File: src/rtl/sipo_frame_receiver.sv
// LSB-first serial-to-parallel frame receiver with a one-word valid/ready holding register.
// Define SIPO_PARITY_CHECK_EN to add a trailing even-parity bit to each frame and drive parity_err.
module sipo_frame_receiver #(
    parameter int WIDTH = 4
) (
    input  logic             clk,
    input  logic             reset_n,
    input  logic             serial_in,
    input  logic             bit_valid,
    input  logic             frame_start,
    output logic [WIDTH-1:0] parallel_out,
    output logic             out_valid,
    input  logic             out_ready,
    output logic             busy,
    output logic             frame_err,
    output logic             overrun,
    output logic             parity_err
);

`ifdef SIPO_PARITY_CHECK_EN
    localparam int FRAME_LEN = WIDTH + 1;
`else
    localparam int FRAME_LEN = WIDTH;
`endif
    localparam int CW = $clog2(WIDTH + 2);

    typedef enum logic {IDLE, SHIFT} state_t;

    state_t               state;
    logic [CW-1:0]        bit_cnt;
    logic [FRAME_LEN-1:0] shreg;
    logic [FRAME_LEN-1:0] shreg_nxt;
    logic                 last_bit;
    logic                 word_load;

    // After the final shift, data bit 0 lands at the LSB and any parity bit sits above the data.
    assign shreg_nxt = {serial_in, shreg[FRAME_LEN-1:1]};
    assign last_bit  = (state == SHIFT) && bit_valid && !frame_start &&
                       (bit_cnt == CW'(FRAME_LEN - 1));
    assign word_load = last_bit && (!out_valid || out_ready);

    always_ff @(posedge clk or negedge reset_n) begin
        if (!reset_n) begin
            state        <= IDLE;
            bit_cnt      <= '0;
            shreg        <= '0;
            parallel_out <= '0;
            out_valid    <= 1'b0;
            busy         <= 1'b0;
            frame_err    <= 1'b0;
            overrun      <= 1'b0;
        end else begin
            frame_err <= 1'b0;
            overrun   <= 1'b0;
            if (out_valid && out_ready)
                out_valid <= 1'b0;
            case (state)
                IDLE: begin
                    if (bit_valid && frame_start) begin
                        shreg   <= shreg_nxt;
                        bit_cnt <= CW'(1);
                        state   <= SHIFT;
                        busy    <= 1'b1;
                    end
                end
                SHIFT: begin
                    if (bit_valid) begin
                        shreg <= shreg_nxt;
                        if (frame_start) begin
                            // Restart: older partial bits shift out over the new frame.
                            frame_err <= 1'b1;
                            bit_cnt   <= CW'(1);
                        end else if (last_bit) begin
                            bit_cnt <= '0;
                            state   <= IDLE;
                            busy    <= 1'b0;
                            if (word_load) begin
                                parallel_out <= shreg_nxt[WIDTH-1:0];
                                out_valid    <= 1'b1;
                            end else begin
                                overrun <= 1'b1;
                            end
                        end else begin
                            bit_cnt <= bit_cnt + 1'b1;
                        end
                    end
                end
                default: state <= IDLE;
            endcase
        end
    end

`ifdef SIPO_PARITY_CHECK_EN
    always_ff @(posedge clk or negedge reset_n) begin
        if (!reset_n)
            parity_err <= 1'b0;
        else if (word_load)
            parity_err <= ^shreg_nxt;
    end
`else
    assign parity_err = 1'b0;
`endif

endmodule

File: config.mk
export PLATFORM = ihp-sg13g2
export DESIGN_NAME = sipo_frame_receiver
export DESIGN_NICKNAME = d
export VERILOG_FILES = /design/src/rtl/sipo_frame_receiver.sv
export SDC_FILE = /design/constraint.sdc
export NUM_CORES = 1
export LEC_CHECK = 0
export BUFFER_PORTS_ARGS = -buffer_cell sg13g2_buf_4
export CORE_AREA = 25 25 88 91
export DETAILED_ROUTE_END_ITERATION = 12
export DIE_AREA = 0 0 113 116
export PLACE_DENSITY = 0.51
export SLEW_MARGIN = 10
export SYNTH_ARGS = -nofsm -noshare
export SYNTH_HDL_FRONTEND = slang
export SYNTH_SLANG_ARGS = --single-unit
File: constraint.sdc
create_clock -name clk -period 0.9 [get_ports clk]
set_clock_uncertainty 0.05 [all_clocks]
set_input_delay 0.18 -clock clk [delete_from_list [all_inputs] [get_ports clk]]
set_output_delay 0.18 -clock clk [all_outputs]
set_load 0.1 [all_outputs]
==> results.py, run 1 <==
metrics = {
    "status": {
        "status": "complete, but fails checks",
        "failed_checks": "negative setup slack",
    },
    "cts": {
        "postCtsSetupRepairBufs": 0,
        "hold_buffers": 0,
        "cts_tree": "done",
        "cts_max_level": 2,
        "clk_latency_ns": 0.18,
        "clockBufferDepth": 2,
        "root_buffer": "buf_2",
        "cts_buffers": 5,
        "clk_pin_slew_ns": 0.04,
        "cts_sinks": 15,
    },
    "job": {
        "drv_cap": 0,
    },
    "setup_path": {
        "start_kind": "flip-flop",
        "end_kind": "flip-flop",
        "worst-setup-path-type": "flip-flop to flip-flop",
        "path_max_fanout": 4,
        "crit_required_ns": 0.91,
        "crit_arrival_ns": 0.92,
    },
    "global_route": {
        "antenna_found_initial": 0,
        "grt_usage": 0.0218,
        "grt_max_degree": 9,
        "grt_overflow": 0,
        "grt_first_pass_wirelength_um": 2790,
        "first_global_vias": 461,
    },
    "cells_and_area": {
        "antennaDiodeCount": 0,
        "nets": 86,
        "layout-drive-gt1-share": 0.316,
        "layout_common_cells": "dfrbpq_1, buf_4, buf_2, mux2_1, buf_1",
        "fin_util": 0.362,
        "stdcell_area_mm2": 0.00145,
        "syn2layout_area_growth_pct": 29.9,
    },
    "yosys": {
        "synth_area_leader_cell": "dfrbpq_1",
        "synth_xor_area_frac": 0,
        "synth.area.mux_share": 0.114,
        "yosys_warnings": 1,
        "syn_inst": 50,
        "synth_top_area_frac": 0.659,
        "ys_top_cells_by_area": "dfrbpq_1, mux2_1, and2_1",
        "synth_comb_area_leader": "simple AND/OR/NAND/NOR gates",
        "avgSynthCellArea_um2": 22.3,
        "ys_ff_latch": 15,
        "synthFlopType": "dfrbpq_1",
        "netlist_area_mm2": 0.00112,
        "syn_nets": 56,
        "synth-compound-area-share": 0.0602,
        "ys_seq_area_frac": 0.659,
        "yosys.area_share.simple": 0.135,
        "synth_cell_types": 17,
    },
    "routing": {
        "drt_pre_antenna_iters": 3,
        "routed_via_density": 5.15,
        "wl_um": 1770,
        "drc_errors": 0,
        "vias": 407,
        "drt_iter0_markers": 29,
        "avgRoutedWirePerCell_um": 22.5,
        "ant_nets": 0,
    },
    "floorplan": {
        "start_util": 0.278,
        "core-area_mm2": 0.00401,
        "die_h_um": 116,
        "ioPinCount": 15,
        "tapCellCount": 0,
        "row_count": 17,
        "die_x_um": 113,
        "die-area_mm2": 0.0131,
    },
    "hold_path": {
        "hp-class": "primary input to flip-flop",
    },
    "placed_design": {
        "dpl_cell_area_mm2": 0.00139,
        "io_buffers": 13,
        "hpwl_um": 1440,
        "globalplace.congestion": 0.492,
    },
    "timing": {
        "final-setup-viol-count": 4,
        "tightest_slew_ns": 0.130,
        "hold_viol": 0,
        "fin_crit_ns": 0.908,
        "fmax_mhz": 1100,
        "max-slew-margin-rel": 0.948,
        "grt_setup_unrepaired": "yes",
        "finalCritPeriodShare": 1.01,
        "slew_violations": 0,
        "drv_fanout": 0,
        "fin_ws_ns": -0.00752,
    },
    "power": {
        "leakagePower_nw": 164,
        "p_total_mw": 2.38,
        "max-vdd-ir-drop_mv": 4.49,
        "cellPowerDensity_mw_per_mm2": 1640,
    },
}
==> state kept, by name, indices dropped and copies added (netlist names) <==
name          flops
bit_cnt           3
busy              1
frame_err         1
out_valid         1
overrun           1
parallel_out      4
shreg             3
state             1
==> kinds of logic after synthesis <==
kind of cell | after synthesis
flip-flops | 15
multiplexers | 7
other | 1
buffers and inverters | 5
AND/OR/NAND/NOR | 15
AO/OA/AOI/OAI | 7
==> cell type report <==
class | instances | area, um^2
fillers | 277 | 2560
flip-flops and latches | 15 | 737
multi-input cells | 29 | 352
repair buffers | 24 | 281
clock buffers | 5 | 45.4
inverters | 4 | 21.8
tie cells | 1 | 7.26
clock inverters | 1 | 5.44
==> metal layers <==
metal	global-route usage	share of wire	wire (um)
Metal2	0.0506	0.51	902
Metal3	0.0375	0.49	871
Metal4	0	0	0
Metal5	0	0	0
==> metrics by stage <==
stage / worst slack, ns / instances / hold WS (ns) / TNS (ns)
after floorplan: -0.0866 / 50 / 0.227 / -0.346
after global placement: -0.0385 / 73 / 0.247 / -0.148
after detailed placement: -0.0396 / 73 / 0.247 / -0.153
after CTS: -0.0135 / 79 / 0.138 / -0.0482
after global routing: -0.0507 / 79 / 0.117 / -0.189
final: -0.00752 / 79 / 0.146 / -0.0252
==> power by group <==
| part | internal, mW | switching (mW) |
|---|---|---|
| clock | 0.113 | 0.134 |
| combinational | 0.295 | 0.566 |
| sequential | 1.20 | 0.0717 |
==> what timing repair did <==
item	in CTS	in global routing
setup endpoints to repair	5	4
resized for setup	1	0
pin swaps	2	0
endpoints found under the hold margin	0	0
==> path summary, 6_finish.rpt <==
kind	startpoint	to	slack [ns]	depth (start not counted)
max reg2reg	bit_cnt[0]	parallel_out[2]	-0.008	4
max	bit_cnt[0]	parallel_out[2]	-0.008	4
min reg2reg	busy	busy	0.25	2
min	serial_in	shreg[3]	0.15	2
min in group asynchronous	reset_n	bit_cnt[0]	0.17	1
max in group asynchronous	reset_n	parallel_out[0]	0.47	2
==> worst max-delay path, stage by stage (launching register included) <==
cell      delay (ns)
dfrbpq_1        0.19
nand3_1         0.13
nor4_2          0.14
buf_2           0.13
mux2_1          0.16
==> Yosys cell counts (2+ instances only) <==
library cell / instances
dfrbpq_1: 15
nand4_1: 2
nand2b_1: 3
inv_1: 4
a21oi_1: 2
o21ai_1: 4
mux2_1: 7
and2_1: 4
Power figures use the tool's default switching activity.
==> run 2, diff against run 1 <==
--- a/config.mk
+++ b/config.mk
@@ -7,6 +7,7 @@
 export LEC_CHECK = 0
 export BUFFER_PORTS_ARGS = -buffer_cell sg13g2_buf_4
 export CORE_AREA = 25 25 88 91
+export CTS_BUF_LIST = sg13g2_buf_16
 export DETAILED_ROUTE_END_ITERATION = 12
 export DIE_AREA = 0 0 113 116
 export PLACE_DENSITY = 0.51
==> results.py, run 2 (synthesized netlist as in run 1, its figures left out) <==
metrics = {
    "floorplan": {
        "core-area_mm2": 0.00401,
        "die_h_um": 116,
        "tapCellCount": 0,
        "die-area_mm2": 0.0131,
        "start_util": 0.278,
        "ioPinCount": 15,
        "die_x_um": 113,
        "row_count": 17,
    },
    "timing": {
        "slew_violations": 0,
        "finalSetupTns_ns": -0.000129,
        "fin_hold_ws_ns": 0.198,
        "hold_viol": 0,
        "fin_crit_ns": 0.900,
        "max-slew-margin-rel": 0.946,
        "finalCritPeriodShare": 1.00,
        "fmax_mhz": 1110,
        "final-setup-viol-count": 1,
        "fin_ws_ns": -0.000129,
        "drv_fanout": 0,
        "grt_setup_unrepaired": "yes",
        "tightest_slew_ns": 0.134,
    },
    "cts": {
        "postCtsSetupRepairBufs": 0,
        "clk_pin_slew_ns": 0.02,
        "cts_buffers": 5,
        "root_buffer": "buf_16",
        "clockBufferDepth": 2,
        "cts_max_level": 2,
        "clk_latency_ns": 0.13,
        "cts_sinks": 15,
        "hold_buffers": 0,
        "cts_tree": "done",
    },
    "routing": {
        "drt_pre_antenna_iters": 3,
        "drc_errors": 0,
        "drt_iter0_markers": 20,
        "routed_via_density": 5.14,
        "wl_um": 1750,
        "avgRoutedWirePerCell_um": 22.1,
        "vias": 406,
        "ant_nets": 0,
    },
    "placed_design": {
        "post-place-cells": 73,
        "dpl_cell_area_mm2": 0.00139,
        "hpwl_um": 1440,
        "globalplace.congestion": 0.492,
        "io_buffers": 13,
    },
    "cells_and_area": {
        "instances_no_fill": 79,
        "nets": 86,
        "syn2layout_area_growth_pct": 46.2,
        "stdcell_area_mm2": 0.00163,
        "largest_register_ffs": 4,
        "layout_common_cells": "dfrbpq_1, buf_4, mux2_1, buf_1",
        "fin_util": 0.407,
        "regMostFlops": "parallel_out",
        "top_regs": "parallel_out (4), bit_cnt (3), shreg (3)",
        "antennaDiodeCount": 0,
        "layout-drive-gt1-share": 0.316,
    },
    "job": {
        "drv_cap": 0,
    },
    "status": {
        "status": "complete, but fails checks",
        "failed_checks": "negative setup slack",
    },
    "hold_path": {
        "holdPathEnd": "parallel_out[3]",
        "holdPathStages": 2,
        "min_from": "serial_in",
        "hp-class": "primary input to flip-flop",
    },
    "global_route": {
        "grt_overflow": 0,
        "use_metal2": 0.0517,
        "antenna_found_initial": 0,
        "grt_first_pass_wirelength_um": 2860,
        "first_global_vias": 473,
        "grt_max_degree": 9,
        "use_metal4": 0,
        "grt_usage": 0.0213,
        "grt_use_metal3": 0.0350,
        "top_usage_layer": "Metal2",
    },
    "power": {
        "p_sw_mw": 0.861,
        "max-vdd-ir-drop_mv": 3.50,
        "seqPwrFrac": 0.402,
        "clkPwrFrac": 0.326,
        "cellPowerDensity_mw_per_mm2": 1940,
        "leakagePower_nw": 158,
        "p_comb_frac": 0.272,
        "p_sw_frac": 0.272,
        "p_int_mw": 2.31,
    },
    "setup_path": {
        "start_kind": "flip-flop",
        "r2r-start": "bit_cnt[0]",
        "cp_slowest_stage_delay_ns": 0.17,
        "worst-setup-path-type": "flip-flop to flip-flop",
        "end_kind": "flip-flop",
        "crit_chain": "nand3_1, nor4_2, buf_2, mux2_1",
        "path_max_fanout": 4,
        "crit_required_ns": 0.86,
        "cpMaxStageDelayCell": "dfrbpq_1",
        "r2r_slack_ns": -0.0001,
        "crit_arrival_ns": 0.86,
        "r2r_cells": 4,
        "timing.rr.end": "parallel_out[2]",
    },
}
==> run 2: how the worst max path moves through the flow <==
stage | to | slack [ns] | depth (start not counted) | startpoint
2_1_floorplan | parallel_out[0] | -0.09 | 3 | out_valid
3_3_place_gp | parallel_out[3] | -0.04 | 5 | frame_start
3_5_place_dp | parallel_out[2] | -0.04 | 5 | frame_start
4_1_cts | parallel_out[2] | -0.008 | 4 | bit_cnt[0]
5_1_grt | parallel_out[3] | -0.05 | 4 | bit_cnt[0]
6_report | parallel_out[2] | -0.0001 | 4 | bit_cnt[0]
==> run 2: power by group through the flow <==
stage          Sequential (mW)  Clock (mW)  Combinational [mW]
6_report                  1.28        1.03               0.862
4_1_cts                   1.28        1.05               0.874
5_1_grt                   1.30        1.08               0.912
3_3_place_gp              1.29           0               0.870
2_1_floorplan             1.70           0               0.186
3_5_place_dp              1.29           0               0.872
==> run 2: critical path: cells and delay by family (launching register included) <==
kind / cells / cell delay (ns)
simple gates: 2 / 0.27
flops: 1 / 0.17
mux: 1 / 0.16
buf+inv: 1 / 0.13
==> run 2: area by class of cell <==
cell class              count  area [um^2]
clock buffers               5          227
clock inverters             1         5.44
fillers                   263         2380
inverters                   4         21.8
multi-input cells          29          352
flip-flops and latches     15          737
tie cells                   1         7.26
repair buffers             24          281
==> run 2: timing repair <==
| item | in CTS | in global routing |
|---|---|---|
| resized for setup | 0 | 1 |
| endpoints found under the hold margin | 0 | 0 |
| pin swaps | 2 | 0 |
| endpoints found under the setup margin | 4 | 7 |
==> run 2: stage by stage <==
stage / setup slack [ns] / power (mW)
after global routing: -0.0468 / 3.30
after global placement: -0.0385 / 2.16
final: -0.000129 / 3.17
after detailed placement: -0.0396 / 2.16
after floorplan: -0.0866 / 1.88
after CTS: -0.00783 / 3.20
==> run 2: layer usage <==
layer	up-vias	wire (um)
Metal2	165	905
Metal4	0	0
Metal3	0	841
Metal1	241	-
Metal5	-	0
